File: config.mk
export PLATFORM = asap7
export DESIGN_NAME = pipe_ctrl
export DESIGN_NICKNAME = d
export VERILOG_FILES = /design/src/rtl/pipe_ctrl_pkg.sv /design/src/rtl/pipe_ctrl_wdog.sv /design/src/rtl/pipe_ctrl.sv
export SDC_FILE = /design/constraint.sdc
export NUM_CORES = 1
export LEC_CHECK = 0
export BUFFER_PORTS_ARGS = -buffer_cell BUFx2_ASAP7_75t_R
export CORE_MARGIN = 1
export CORE_UTILIZATION = 61
export CORNER = BC
export CTS_BUF_LIST = BUFx8_ASAP7_75t_R
export DETAILED_ROUTE_END_ITERATION = 6
export PLACE_DENSITY = 0.89
export SYNTH_ARGS = -nofsm -noshare
export SYNTH_HDL_FRONTEND = slang
export SYNTH_SLANG_ARGS = --single-unit
File: constraint.sdc
# times in ps, capacitances in fF
create_clock -name clk -period 551 [get_ports clk]
set_clock_uncertainty 10 [all_clocks]
set_input_delay 55.1 -clock clk [delete_from_list [all_inputs] [get_ports clk]]
set_output_delay 55.1 -clock clk [all_outputs]
set_load 5 [all_outputs]
File: src/rtl/pipe_ctrl_pkg.sv
// Shared constants and types for the pipeline stall/flush controller.
// Holds stall encodings, FSM states, register-address width and hazard helper.
package pipe_ctrl_pkg;

  localparam int REG_ADDR_W = 5;
  localparam int STALL_W    = 6;

  localparam logic STOP   = 1'b1;
  localparam logic NOSTOP = 1'b0;

  // Bit order: [0]=PC [1]=IF/ID [2]=ID/EX [3]=EX/MEM [4]=MEM/WB [5]=WB
  localparam logic [STALL_W-1:0] STALL_NONE = {
    NOSTOP, NOSTOP, NOSTOP, NOSTOP, NOSTOP, NOSTOP
  };
  localparam logic [STALL_W-1:0] STALL_IF = {
    NOSTOP, NOSTOP, NOSTOP, NOSTOP, NOSTOP, STOP
  };
  localparam logic [STALL_W-1:0] STALL_LOADUSE = {
    NOSTOP, NOSTOP, NOSTOP, NOSTOP, STOP, STOP
  };
  localparam logic [STALL_W-1:0] STALL_MEM = {
    NOSTOP, STOP, STOP, STOP, STOP, STOP
  };

  typedef enum logic [1:0] {
    S_RUN        = 2'd0,
    S_MEM_WAIT   = 2'd1,
    S_FLUSH_PEND = 2'd2
  } state_e;

  typedef struct packed {
    logic                  rd;
    logic [REG_ADDR_W-1:0] addr;
  } rs_t;

  // x0 is hardwired zero, so a load targeting it never creates a hazard.
  function automatic logic load_use_f(
    input logic                  ex_load,
    input logic [REG_ADDR_W-1:0] ex_wd,
    input rs_t                   rs1,
    input rs_t                   rs2
  );
    logic hit1;
    logic hit2;
    hit1 = rs1.rd && (rs1.addr == ex_wd);
    hit2 = rs2.rd && (rs2.addr == ex_wd);
    return ex_load && (ex_wd != '0) && (hit1 || hit2);
  endfunction

endpackage

File: src/rtl/pipe_ctrl_wdog.sv
// MEM-stall watchdog: saturating count of consecutive stall cycles.
// Ports: clk_i, rst_ni, stallreq_i in; wd_err_o sticky error out.
module pipe_ctrl_wdog #(
  parameter int TIMEOUT = 1024
) (
  input  logic clk_i,
  input  logic rst_ni,
  input  logic stallreq_i,
  output logic wd_err_o
);

  localparam int CW = (TIMEOUT > 1) ? $clog2(TIMEOUT) : 1;
  localparam logic [CW-1:0] LAST = CW'(TIMEOUT - 1);

  logic [CW-1:0] cnt_q;
  logic [CW-1:0] cnt_d;
  logic          err_q;
  logic          err_d;
  logic          at_last;

  assign at_last = (cnt_q == LAST);

  always_comb begin
    cnt_d = cnt_q;
    err_d = err_q;
    if (!stallreq_i) begin
      cnt_d = '0;
    end else begin
      if (!at_last) begin
        cnt_d = cnt_q + CW'(1);
      end
      // TIMEOUT-1 completed cycles plus this one still stalled.
      if (at_last) begin
        err_d = 1'b1;
      end
    end
  end

  always_ff @(posedge clk_i or negedge rst_ni) begin
    if (!rst_ni) begin
      cnt_q <= '0;
      err_q <= 1'b0;
    end else begin
      cnt_q <= cnt_d;
      err_q <= err_d;
    end
  end

  assign wd_err_o = err_q;

endmodule

File: src/rtl/pipe_ctrl.sv
// Central stall/flush controller for the 5-stage pipeline.
// In: hazards, branch, IF/MEM busy. Out: stall, flushes, wd_err, perf counters.
module pipe_ctrl
  import pipe_ctrl_pkg::*;
#(
  parameter int CNT_W   = 32,
  parameter int TIMEOUT = 1024
) (
  input  logic                  clk,
  input  logic                  rst,
  input  logic                  id_reg1_read,
  input  logic [REG_ADDR_W-1:0] id_reg1_addr,
  input  logic                  id_reg2_read,
  input  logic [REG_ADDR_W-1:0] id_reg2_addr,
  input  logic                  ex_now_load,
  input  logic [REG_ADDR_W-1:0] ex_wd,
  input  logic                  ex_branch_taken,
  input  logic                  if_stallreq,
  input  logic                  mem_stallreq,
  output logic [STALL_W-1:0]    stall,
  output logic                  if_idflush_o,
  output logic                  id_exflush_o,
  output logic                  wd_err,
  output logic [CNT_W-1:0]      stall_cycles,
  output logic [CNT_W-1:0]      flush_count
);

  state_e state_q;
  state_e state_d;

  rs_t rs1;
  rs_t rs2;

  logic load_use;
  logic flush_due;
  logic sel_flush;
  logic sel_lu;
  logic sel_if;

  logic [STALL_W-1:0] stall_c;
  logic               flush_c;

  logic [CNT_W-1:0] stall_cycles_q;
  logic [CNT_W-1:0] stall_cycles_d;
  logic [CNT_W-1:0] flush_count_q;
  logic [CNT_W-1:0] flush_count_d;

  assign rs1 = '{rd: id_reg1_read, addr: id_reg1_addr};
  assign rs2 = '{rd: id_reg2_read, addr: id_reg2_addr};

  assign load_use = load_use_f(ex_now_load, ex_wd, rs1, rs2);

  // A branch seen during FLUSH_PEND merges into the pending flush.
  assign flush_due = ex_branch_taken || (state_q == S_FLUSH_PEND);

  // Mutually exclusive selects encode the priority order.
  assign sel_flush = !mem_stallreq && flush_due;
  assign sel_lu    = !mem_stallreq && !flush_due && load_use;
  assign sel_if    = !mem_stallreq && !flush_due && !load_use
                     && if_stallreq;

  always_comb begin
    stall_c = STALL_NONE;
    flush_c = 1'b0;
    unique case (1'b1)
      mem_stallreq: stall_c = STALL_MEM;
      sel_flush:    flush_c = 1'b1;
      sel_lu:       stall_c = STALL_LOADUSE;
      sel_if:       stall_c = STALL_IF;
      default:      ;
    endcase
  end

  always_comb begin
    state_d = state_q;
    unique case (state_q)
      S_RUN: begin
        if (mem_stallreq && ex_branch_taken) begin
          state_d = S_FLUSH_PEND;
        end else if (mem_stallreq) begin
          state_d = S_MEM_WAIT;
        end
      end
      S_MEM_WAIT: begin
        // Branch with MEM released is flushed directly this cycle.
        if (!mem_stallreq) begin
          state_d = S_RUN;
        end else if (ex_branch_taken) begin
          state_d = S_FLUSH_PEND;
        end
      end
      S_FLUSH_PEND: begin
        if (!mem_stallreq) begin
          state_d = S_RUN;
        end
      end
      default: state_d = S_RUN;
    endcase
  end

  always_ff @(posedge clk or negedge rst) begin
    if (!rst) begin
      state_q <= S_RUN;
    end else begin
      state_q <= state_d;
    end
  end

  always_comb begin
    stall_cycles_d = stall_cycles_q;
    flush_count_d  = flush_count_q;
    if (stall_c != STALL_NONE) begin
      stall_cycles_d = stall_cycles_q + CNT_W'(1);
    end
    if (flush_c) begin
      flush_count_d = flush_count_q + CNT_W'(1);
    end
  end

  always_ff @(posedge clk or negedge rst) begin
    if (!rst) begin
      stall_cycles_q <= '0;
      flush_count_q  <= '0;
    end else begin
      stall_cycles_q <= stall_cycles_d;
      flush_count_q  <= flush_count_d;
    end
  end

  pipe_ctrl_wdog #(
    .TIMEOUT (TIMEOUT)
  ) u_wdog (
    .clk_i      (clk),
    .rst_ni     (rst),
    .stallreq_i (mem_stallreq),
    .wd_err_o   (wd_err)
  );

  // Outputs are combinational; hold them quiet while reset is asserted.
  assign stall        = rst ? stall_c : STALL_NONE;
  assign if_idflush_o = rst && flush_c;
  assign id_exflush_o = rst && flush_c;
  assign stall_cycles = stall_cycles_q;
  assign flush_count  = flush_count_q;

endmodule

---- Yosys cells after proc, flatten, opt, wreduce, memory -nomap -nowiden ----
Index checks and enable logic that the tools add are counted.
operators by class
  add/subtract/negate cells ............... 3
  equal/unequal tests ..................... 9
  mux-type cells .......................... 11
  reduce and logical (&&, ||, !) cells .... 21
operators by type and width
  kind                   number
  $add 32x1->32 const B  2
  $mux 10                2
  $pmux 5 s3             1
  $logic_and 1x1->1      11
  $add 10x1->10 const B  1
  $eq 10x10->1 const B   1
  $eq 5x5->1             2
  $mux 2                 5
  $ne 3x3->1 const B     2
  $pmux 2 s3             1
  $reduce_bool 6->1      1
  $mux 5                 1
  $reduce_bool 5->1      1
  $ne 2x2->1 const B     2
  $logic_not 1->1        3
  $reduce_and 3->1       1
  $eq 2x1->1 const B     1
  $eq 2x2->1 const B     1
  $logic_not 2->1        1
  $logic_or 1x1->1       2
  $reduce_and 2->1       1
  $mux 1                 1
storage, ports and cells
  register bits after elaboration ......... 77
  word-level logic and storage cells ...... 49

---- Depth between registers and ports, before layout ----
Gate-level depths: netlist (run 1).
  depth after elaboration ................. 9
  depth in mapped cells ................... 8
  depth with buffers taken out ............ 6

---- Modules after synthesis ----
A second synthesis (run 1) with hierarchy kept.
unflattened totals
  cells, all modules ...................... 387
  area, all modules ....................... 60.317 sq um
by module, submodules not included
  module          instances  cells each  area each (sq um)  seq. area each (sq um)
  pipe_ctrl       1          336         52.298             25.019
  pipe_ctrl_wdog  1          51          8.019              4.170

---- Worst setup path before layout (run 1) ----
Ideal clock, no wire load.
  kind .................................... register to register
  from .................................... register stall_cycles_q[0] (netlist: stall_cycles[0])
  to ...................................... register stall_cycles_q[24] (netlist: stall_cycles[24])
  arrival time ............................ 248.1 ps
  data required time ...................... 525.4 ps
  slack ................................... 277.3 ps
  cell stages (with the launch flop) ...... 8
  path buffers ............................ 1
  cells stage by stage .................... DFFASRHQNx1 > OR5x2 > OR3x2 > OR4x2 > OR2x2 > BUFx6f > OR5x1 > XNOR2x1
on the way
  cells in the longest elaborated chain, start to end .. 1
RTL lines
  item                    line              text
  from (decl)             pipe_ctrl.sv:43   logic [CNT_W-1:0] stall_cycles_q;
  from (signal assigned)  pipe_ctrl.sv:125  stall_cycles_q <= stall_cycles_d;
  $add 32x1->32           pipe_ctrl.sv:113  stall_cycles_d = stall_cycles_q + CNT_W'(1);
No other way between the ends.
A chain may end at the register's enable or synchronous reset.

---- Worst setup path in the final report (run 1) ----
  from .................................... register stall_cycles_q[0] (netlist: stall_cycles[0])
  to ...................................... register stall_cycles_q[19] (netlist: stall_cycles[19])
The elaborated chain is that of the path after synthesis.

==> impl_metrics.env, run 1 <==
export IMPL_peakVddDrop_uv=2907
export IMPL_grt_max_degree=67
export IMPL_drv_slew=0
export IMPL_finalWeightedCongestion=0.5699
export IMPL_cp_data_arrival_time_ps=305
export IMPL_cts_hold_buf=0
export IMPL_synthArstFlopShare=1.000
export IMPL_cts_path_max_buffers=2
export IMPL_post_place_ws_ps=265.2
export IMPL_fin_crit_ps=289.5
export IMPL_vias_per_cell=6.236
export IMPL_root_buffer="BUFx8"
export IMPL_grt_pass1_vias=3719
export IMPL_yosysSeqAreaShare=0.4991
export IMPL_worst_slew_pin_slew_ps=142.4
export IMPL_cts_tree="built"
export IMPL_first_iter_violations=78
export IMPL_synth_area_um2=58.48
export IMPL_die_area_um2=139.0
export IMPL_avgRoutedWirePerCell_um=1.649
export IMPL_fin_util=0.7848
export IMPL_crit_path_max_fanout=13
export IMPL_crit_path_start_kind="flop"
export IMPL_grt_usage=0.09264
export IMPL_ys_ff_latch=77
export IMPL_synth_cells=370
export IMPL_drc_errors=0
export IMPL_core_um2=91.85
export IMPL_status="completed"
export IMPL_fin_crit_sh=0.5254
export IMPL_cts_setup_buffers=0
export IMPL_cts_clk_slew_worst_paths_ps=12
export IMPL_ys_flop_type="DFFASRHQNx1"
export IMPL_n_fill_cell=435
export IMPL_pin_count=96
export IMPL_hold_path_class="input pin to async pin"
export IMPL_clk_latency_ps=41
export IMPL_hpwl_um=805.2
export IMPL_hold_viol=0
export IMPL_critPathKind="flop to flop"
export IMPL_io_buffer_count=94
export IMPL_p_leak_nw=37.43
export IMPL_die_h_um=11.79
export IMPL_grt_overflow=0
export IMPL_worstPathCellList="OR5x2, OR3x2, OR4x2, OR2x2, OR3x4, XNOR2x2"
export IMPL_fin_ws_ps=261.5
export IMPL_syn_avg_cell_area_um2=0.1581
export IMPL_drt_wl_total_mm=1.014
export IMPL_maxCapViolations=0
export IMPL_vias=3835
export IMPL_end_kind="flop"
export IMPL_die_x_um=11.79
export IMPL_reg2regPathDepth=6
export IMPL_drive_gt1_frac=0.4018
export IMPL_fp_row_count=35
export IMPL_numClockSinks=77
export IMPL_finalSetupTns_ps=0
export IMPL_max_freq_mhz=3454
export IMPL_grt_setup_unrepaired="false"
export IMPL_start_util=0.6367
export IMPL_power_density_mw_per_mm2=9086
export IMPL_critPathSlowestCell="DFFASRHQNx1"
export IMPL_antenna_cells=0
export IMPL_htreeDepth=3
export IMPL_yosysWarnings=1
export IMPL_cts_buffers=9
export IMPL_cpPeakStageDelay_ps=55
export IMPL_dr_pass1_iters=4
export IMPL_nets=563
export IMPL_ant_nets=0
export IMPL_slew_headroom=0.5549
export IMPL_crit_required_ps=567
export IMPL_synth_cell_types=29
export IMPL_syn_to_final_growth_pct=23.26
export IMPL_cts_resized=0
export IMPL_grt_first_pass_wirelength_mm=1.694
export IMPL_setup_viol=0
[critical path, delay by kind of cell, from the launching register on]
kind,cells,cell delay (ps)
XOR/XNOR,1,21
flip-flops,1,55
AND/OR/NAND/NOR,5,188
[cell usage in the layout, fill, tap and decap left out]
master / netlist / layout
BUFx2: 11 / 94
DFFASRHQNx1: 77 / 77
TIEHIx1: 1 / 77
INVx1: 70 / 72
XNOR2x2: 57 / 57
OR3x1: 23 / 23
AND2x2: 18 / 18
OR5x1: 16 / 16
OR4x1: 14 / 14
OAI21x1: 12 / 12
BUFx8: 0 / 11
OR2x2: 10 / 10
NOR2x1: 8 / 8
XNOR2x1: 8 / 8
OA21x2: 7 / 7
AO21x1: 7 / 7
OR4x2: 6 / 6
OR3x4: 5 / 5
AOI21x1: 3 / 3
XOR2x2: 3 / 3
AND4x1: 2 / 2
AND3x1: 2 / 2
NAND2x1: 2 / 2
OA211x2: 2 / 2
INVx3: 0 / 2
AO32x1: 1 / 1
AOI22x1: 1 / 1
OR5x2: 1 / 1
OR3x2: 1 / 1
TIELOx1: 1 / 1
INVx4: 0 / 1
BUFx3: 0 / 1
[synth_stat cells (all sizes together) (3+ instances only)]
master	n	share of area
AOI21	3	0.0060
AO21	7	0.010
OA21	7	0.012
XOR2	3	0.0082
NOR2	8	0.012
OR3	29	0.047
OAI21	12	0.024
OR4	20	0.036
BUF	12	0.016
OR2	10	0.015
OR5	17	0.034
INV	70	0.052
DFFASRHQN	77	0.50
XNOR2	65	0.18
AND2	18	0.027
[worst paths after layout]
path / slack [ps] / from / end
setup / recovery: 262 / stall_cycles[0]$_DFFE_PN0P_ / stall_cycles[19]$_DFFE_PN0P_
hold / removal: 12 / rst / state_q[0]$_DFFE_PN0P_
setup reg to reg: 262 / stall_cycles[0]$_DFFE_PN0P_ / stall_cycles[19]$_DFFE_PN0P_
hold reg to reg: 32 / stall_cycles[31]$_DFFE_PN0P_ / stall_cycles[31]$_DFFE_PN0P_
max in group asynchronous: 433 / rst / flush_count[6]$_DFFE_PN0P_
min in group clk: 21 / ex_branch_taken / state_q[0]$_DFFE_PN0P_
[cells by family (layout without fill, tap and decap cells)]
logic type / after synthesis / count (layout) / synth area share
AND/OR/NAND/NOR: 108 / 108 / 0.1813
buffers and inverters: 82 / 181 / 0.06856
flip-flops: 77 / 77 / 0.4991
XOR/XNOR: 68 / 68 / 0.1885
AO/OA/AOI/OAI: 33 / 33 / 0.06108
other: 2 / 78 / 0.001496
[registers in the layout, indices dropped and copies added, names as in the netlist]
register,flops
stall_cycles,32
u_wdog.wd_err_o,1
flush_count,32
state_q,2
u_wdog.cnt_q,10
[power breakdown]
part	switching, mW	internal [mW]
Combinational	0.128	0.103
Sequential	0.0369	0.219
Clock	0.0739	0.0936
[routing by layer]
metal | part of all wire | routed length (um) | track usage | vias up
M1 | - | - | - | 1443
M2 | 0.32 | 329 | 0.1922 | 2092
M3 | 0.50 | 509 | 0.1905 | 253
M4 | 0.13 | 133 | 0.04070 | 47
M5 | 0.040 | 41 | 0.03279 | 0
M6 | 0 | 0 | 0 | 0
M7 | 0 | 0 | 0 | -
[layout make-up]
cell class                      instances  area [um2]  share of cell area
Tie cell                               78       3.412             0.04733
Clock buffer                           11       1.925             0.02670
Timing Repair Buffer                   95       6.940             0.09628
Tap cell                               70       2.041             0.02832
Inverter                               70       3.062             0.04248
Sequential cell                        77       29.19              0.4049
Clock inverter                          5      0.3208            0.004450
Multi-Input combinational cell        209       25.19              0.3495
[through the flow]
stage | instances | hold WS (ps) | power (mW) | area (um2)
2_1_floorplan | 446 | 28.20 | 0.4303 | 61.80
3_3_place_gp | 599 | 31.69 | 0.4875 | 69.84
3_5_place_dp | 599 | 32.03 | 0.4919 | 69.84
4_1_cts | 615 | 11.11 | 0.6572 | 72.08
5_1_grt | 615 | 11.08 | 0.6740 | 72.08
6_report | 615 | 12.13 | 0.6550 | 72.08
No activity file was read; power rests on OpenSTA's default activity.
==> run 2: changes to the inputs <==
- ABC_AREA: unset -> 1
- CORE_UTILIZATION: 61 -> 53
- PLACE_DENSITY: 0.89 -> 0.81
- clock period: 551 -> 235 ps (I/O delays scaled with it)
==> run 2 against run 1 <==
  * Hold slack got worse by 10 ps
  * Total power increased to 2.6 times the previous value
  * Sequential power up 120%
  * Critical path depth grew 1
  * Cell count grew 27%
  * Maximum frequency grew 28%
  * Largest power group is now combinational logic
==> impl_metrics.env, run 2 <==
export IMPL_status="completed"
export IMPL_crit_required_ps=252
export IMPL_root_buffer="BUFx8"
export IMPL_vias=4868
export IMPL_grt_overflow=0
export IMPL_grt_setup_unrepaired="false"
export IMPL_fin_crit_ps=226.6
export IMPL_hpwl_mm=1.045
export IMPL_finalSetupTns_ps=0
export IMPL_htreeDepth=3
export IMPL_drv_slew=0
export IMPL_numClockSinks=77
export IMPL_grt_max_degree=55
export IMPL_grt_usage=0.09073
export IMPL_fin_cells=778
export IMPL_grt_first_pass_wirelength_mm=2.167
export IMPL_yosysMostFrequentCell="INVx1"
export IMPL_cts_buffers=9
export IMPL_clk_latency_ps=42
export IMPL_nets=712
export IMPL_end_kind="flop"
export IMPL_ant_nets=0
export IMPL_syn_to_final_growth_pct=21.94
export IMPL_p_leak_nw=46.22
export IMPL_io_buffer_count=94
export IMPL_final_cell_area_um2=87.45
export IMPL_cp_data_arrival_time_ps=244
export IMPL_ys_flop_type="DFFASRHQNx1"
export IMPL_grt_pass1_vias=4785
export IMPL_syn_avg_cell_area_um2=0.1432
export IMPL_power_density_mw_per_mm2=19450
export IMPL_worst_slew_pin_slew_ps=137.9
export IMPL_slew_headroom=0.5692
export IMPL_layout_commonest_cell="BUFx2"
export IMPL_synth_area_um2=71.72
export IMPL_avgRoutedWirePerCell_um=1.679
export IMPL_cts_clk_slew_worst_paths_ps=12
export IMPL_crit_path_start_kind="flop"
export IMPL_synth_top_area_cell="DFFASRHQNx1"
export IMPL_die_h_um=13.63
export IMPL_max_freq_mhz=4412
export IMPL_cts_setup_buffers=0
export IMPL_vias_per_cell=6.257
export IMPL_pin_count=96
export IMPL_drive_gt1_frac=0.3372
export IMPL_dr_pass1_iters=3
export IMPL_synth_cell_types=33
export IMPL_peakVddDrop_uv=6805
export IMPL_core_um2=131.0
export IMPL_yosysSeqAreaShare=0.4070
export IMPL_yosysWarnings=1
export IMPL_die_area_um2=185.8
export IMPL_hold_path_class="input pin to async pin"
export IMPL_critPathKind="flop to flop"
export IMPL_fin_crit_sh=0.9644
export IMPL_placed_area_um2=84.81
export IMPL_synthTopCellsByCount="79 x INVx1, 77 x DFFASRHQNx1, 60 x XOR2x2"
export IMPL_first_iter_violations=54
export IMPL_setup_viol=0
export IMPL_hold_viol=0
export IMPL_dp_cells=758
export IMPL_cts_hold_buf=4
export IMPL_synthArstFlopShare=1.000
export IMPL_finalPower_mw=1.701
export IMPL_cts_resized=0
export IMPL_synth_top_cells_by_area="DFFASRHQNx1 41%, XOR2x2 13%, NAND2x1 7.1%, NOR2x1 6.1%, OAI21x1 5.5%"
export IMPL_antenna_cells=0
export IMPL_finalWeightedCongestion=0.5527
export IMPL_final_cell_mix="98 x BUFx2, 79 x INVx1, 77 x DFFASRHQNx1, 77 x TIEHIx1, 60 x XOR2x2"
export IMPL_die_x_um=13.63
export IMPL_maxCapViolations=0
export IMPL_crit_path_max_fanout=6
export IMPL_cts_tree="built"
export IMPL_n_fill_cell=729
export IMPL_drt_wl_total_mm=1.306
export IMPL_ys_ff_latch=77
export IMPL_start_util=0.5473
export IMPL_fp_row_count=42
export IMPL_drc_errors=0
export IMPL_cts_path_max_buffers=2
export IMPL_synth_cells=501
export IMPL_synth_top_area_share=0.4070
## run 2: layout make-up
type | count | area [um2] | share of cell area
sequential | 77 | 29.19 | 0.3338
tap | 84 | 2.449 | 0.02801
clock buffer | 12 | 2.100 | 0.02401
inverter | 82 | 3.630 | 0.04151
timing repair buffer | 113 | 8.865 | 0.1014
multi-input combinational | 328 | 37.56 | 0.4295
tie | 78 | 3.412 | 0.03901
clock inverter | 4 | 0.2479 | 0.002834
## run 2: metal layers
metal	vias up	GRT usage	routed length (um)
M1	1858	-	-
M2	2634	0.1913	445
M3	300	0.1881	668
M4	76	0.02493	115
M5	0	0.03999	77
M6	0	0	0
M7	-	0	0
## run 2: worst paths after layout
path | end | start | slack [ps] | depth (start not counted)
min | u_wdog.cnt_q[6]$_DFFE_PN0P_ | rst | 2 | 3
max in group asynchronous | stall_cycles[10]$_DFFE_PN0P_ | rst | 152 | 3
min in group clk | u_wdog.cnt_q[8]$_DFFE_PN0P_ | mem_stallreq | 3 | 4
max | flush_count[25]$_DFFE_PN0P_ | state_q[1]$_DFFE_PN0P_ | 8 | 7
min reg2reg | u_wdog.wd_err_o$_DFFE_PN0P_ | u_wdog.wd_err_o$_DFFE_PN0P_ | 28 | 1
max reg2reg | flush_count[25]$_DFFE_PN0P_ | state_q[1]$_DFFE_PN0P_ | 8 | 7
## run 2: worst max-delay path, stage by stage, from the launching register on
cell and delay [ps]:
DFFASRHQNx1 43, INVx1 13, AOI21x1 10, NOR2x1 23
BUFx3 23, AND4x1 31, AND4x1 31, XOR2x2 27
## run 2: kinds of logic after synthesis
family	Yosys count	share of synthesized area
buf+inv	94	0.06810
compound gates	64	0.1006
xor+xnor	65	0.1454
simple gates	199	0.2777
other cells	2	0.001220
flops	77	0.4070
## run 2: per-stage QoR
step / setup WS (ps) / utilization / hold WS [ps]
after detailed placement: 10.15 / 0.6472 / 22.86
after global placement: 18.08 / 0.6472 / 22.20
final: 8.364 / 0.6673 / 1.744
after global routing: 1.646 / 0.6673 / 2.644
after floorplan: 9.531 / - / -3.404
after CTS: 8.680 / 0.6673 / 1.275
## run 2: power by group
group          internal (mW)  switching [mW]  leakage [nW]  total, mW
Clock                  0.236           0.180          1.97      0.416
Combinational          0.301           0.424          35.8      0.725
Sequential             0.485          0.0750          8.40      0.560
Total                   1.02           0.679          46.2       1.70
==> run 3: changes to the inputs <==
- CORE_UTILIZATION: 53 -> 40
- PLACE_DENSITY: 0.81 -> unset
- PLACE_DENSITY_LB_ADDON: unset -> 0.05
==> run 3 against run 2 <==
  * Total power decreased by 2.0%
  * Sequential power about the same
  * Count of clock-buffer cells in the layout shrank 2
  * Combinational power about the same
  * Die area is 27% higher
  * First-iteration DRC count increased by 57%
  * Critical path type unchanged
==> impl_metrics.env, run 3 (synthesis results as in run 2) <==
export IMPL_fin_ws_ps=11.31
export IMPL_antenna_cells=0
export IMPL_grt_first_pass_wirelength_mm=2.257
export IMPL_grt_usage=0.07190
export IMPL_root_buffer="BUFx8"
export IMPL_first_iter_violations=85
export IMPL_cp_data_arrival_time_ps=240
export IMPL_ant_nets=0
export IMPL_multiInputGateArea_um2=37.56
export IMPL_io_buffer_count=94
export IMPL_m2_length_um=558
export IMPL_peakVddDrop_uv=4249
export IMPL_cts_resized=0
export IMPL_dr_wl_m3_um=625
export IMPL_hpwl_mm=1.065
export IMPL_fin_crit_sh=0.9519
export IMPL_cts_clk_slew_worst_paths_ps=12
export IMPL_vias=4778
export IMPL_power_density_mw_per_mm2=19020
export IMPL_post_place_ws_ps=14.72
export IMPL_wl_m4_um=86
export IMPL_vias_per_cell=6.003
export IMPL_slew_headroom=0.6972
export IMPL_top_layer="M5"
export IMPL_n_fill_cell=972
export IMPL_cts_path_max_buffers=2
export IMPL_min_from="mem_stallreq"
export IMPL_finalWeightedCongestion=0.5556
export IMPL_drc_errors=0
export IMPL_cts_buffers=9
export IMPL_grt_max_degree=43
export IMPL_htreeDepth=3
export IMPL_pin_count=96
export IMPL_numClockSinks=77
export IMPL_crit_path_start_kind="flop"
export IMPL_crit_path_start="stall_cycles[0]$_DFFE_PN0P_"
export IMPL_max_freq_mhz=4470
export IMPL_avgRoutedWirePerCell_um=1.693
export IMPL_grt_pass1_vias=4647
export IMPL_drive_gt1_frac=0.3381
export IMPL_setup_viol=0
export IMPL_hold_path_class="input pin to flop"
export IMPL_crit_path_max_fanout=8
export IMPL_finalPower_mw=1.668
export IMPL_critPathKind="flop to flop"
export IMPL_worst_slew_pin_slew_ps=96.88
export IMPL_hold_viol=0
export IMPL_maxCapViolations=0
export IMPL_grt_setup_unrepaired="false"
export IMPL_fp_row_count=49
export IMPL_nets=716
export IMPL_die_area_um2=236.9
export IMPL_end_kind="flop"
export IMPL_drt_wl_total_mm=1.348
export IMPL_core_um2=176.5
export IMPL_p_leak_nw=45.88
export IMPL_cts_tree="built"
export IMPL_final_cell_mix="99 x BUFx2, 81 x INVx1, 77 x DFFASRHQNx1, 77 x TIEHIx1, 60 x XOR2x2"
export IMPL_register_area_um2=29.19
export IMPL_die_h_um=15.39
export IMPL_status="completed"
export IMPL_crit_required_ps=251
export IMPL_layout_commonest_cell="BUFx2"
export IMPL_syn_to_final_growth_pct=22.24
export IMPL_finalSetupTns_ps=0
export IMPL_crit_top_cell="NAND3x2"
export IMPL_dr_pass1_iters=2
export IMPL_critPathSlowestCell="DFFASRHQNx1"
export IMPL_clk_latency_ps=41
export IMPL_start_util=0.4064
export IMPL_grt_overflow=0
export IMPL_r2r_start="stall_cycles[0]$_DFFE_PN0P_"
export IMPL_fin_crit_ps=223.7
export IMPL_die_x_um=15.39
export IMPL_cpPeakStageDelay_ps=49
export IMPL_drv_slew=0
export IMPL_worstPathCellList="NOR2x1, NAND3x2, NOR3x2, NAND3x2, NOR3x1, XOR2x2, OAI21x1"
## run 3: cell count changes in the layout (fill, tap and decap cells not counted), sizes merged
cell  before  now
INV       86   88
BUF      125  127
## run 3: metrics by stage
step | instance area [um2] | cells | hold slack, ps | utilization
finish | 87.67 | 796 | 4.288 | 0.4968
floorplan | 75.04 | 577 | -3.404 | -
detailed placement | 85.10 | 774 | 17.59 | 0.4823
global placement | 85.10 | 774 | 17.10 | 0.4823
CTS | 87.58 | 795 | 3.617 | 0.4963
global route | 87.67 | 796 | 5.506 | 0.4968
## run 3: worst max-delay path: cells and delay by family (launching register included)
family	cells	cell delay (ps)
XOR/XNOR	1	22
AO/OA/AOI/OAI	1	8
flip-flops	1	49
AND/OR/NAND/NOR	5	116
## run 3: layout make-up
cell class / count / area share
clock buffers: 10 / 0.01996
clock inverters: 6 / 0.004158
inverters: 82 / 0.04141
multi-input cells: 328 / 0.4284
flip-flops and latches: 77 / 0.3329
well taps: 98 / 0.03260
tie cells: 78 / 0.03892
repair buffers: 117 / 0.1016
## run 3: worst paths after layout
check,endpoint,slack (ps),cells after the start
min in group asynchronous,u_wdog.cnt_q[2]$_DFFE_PN0P_,10,4
max,stall_cycles[29]$_DFFE_PN0P_,11,7
max in group asynchronous,stall_cycles[25]$_DFFE_PN0P_,158,4
max reg2reg,stall_cycles[29]$_DFFE_PN0P_,11,7
min reg2reg,u_wdog.wd_err_o$_DFFE_PN0P_,28,1
min,u_wdog.cnt_q[8]$_DFFE_PN0P_,4,4
## run 3: timing repair
action | 4_1_cts | 5_1_grt
hold buffers | 5 | 0
setup endpoints to repair | 0 | 1
setup buffers | 0 | 1
endpoints found under the hold margin | 4 | 0
## run 3: routing by layer
metal  global-route usage  up-vias
M7                      0        -
M5                0.03338        0
M1                      -     1865
M4                0.01842       70
M3                 0.1358      196
M2                 0.1663     2647
M6                      0        0
## run 3: where the power goes
part	leakage, nW	total (mW)	internal (mW)	switching (mW)
combinational	35.7	0.723	0.300	0.423
sequential	8.40	0.560	0.485	0.0749
clock	1.73	0.385	0.201	0.183
total	45.9	1.67	0.986	0.682
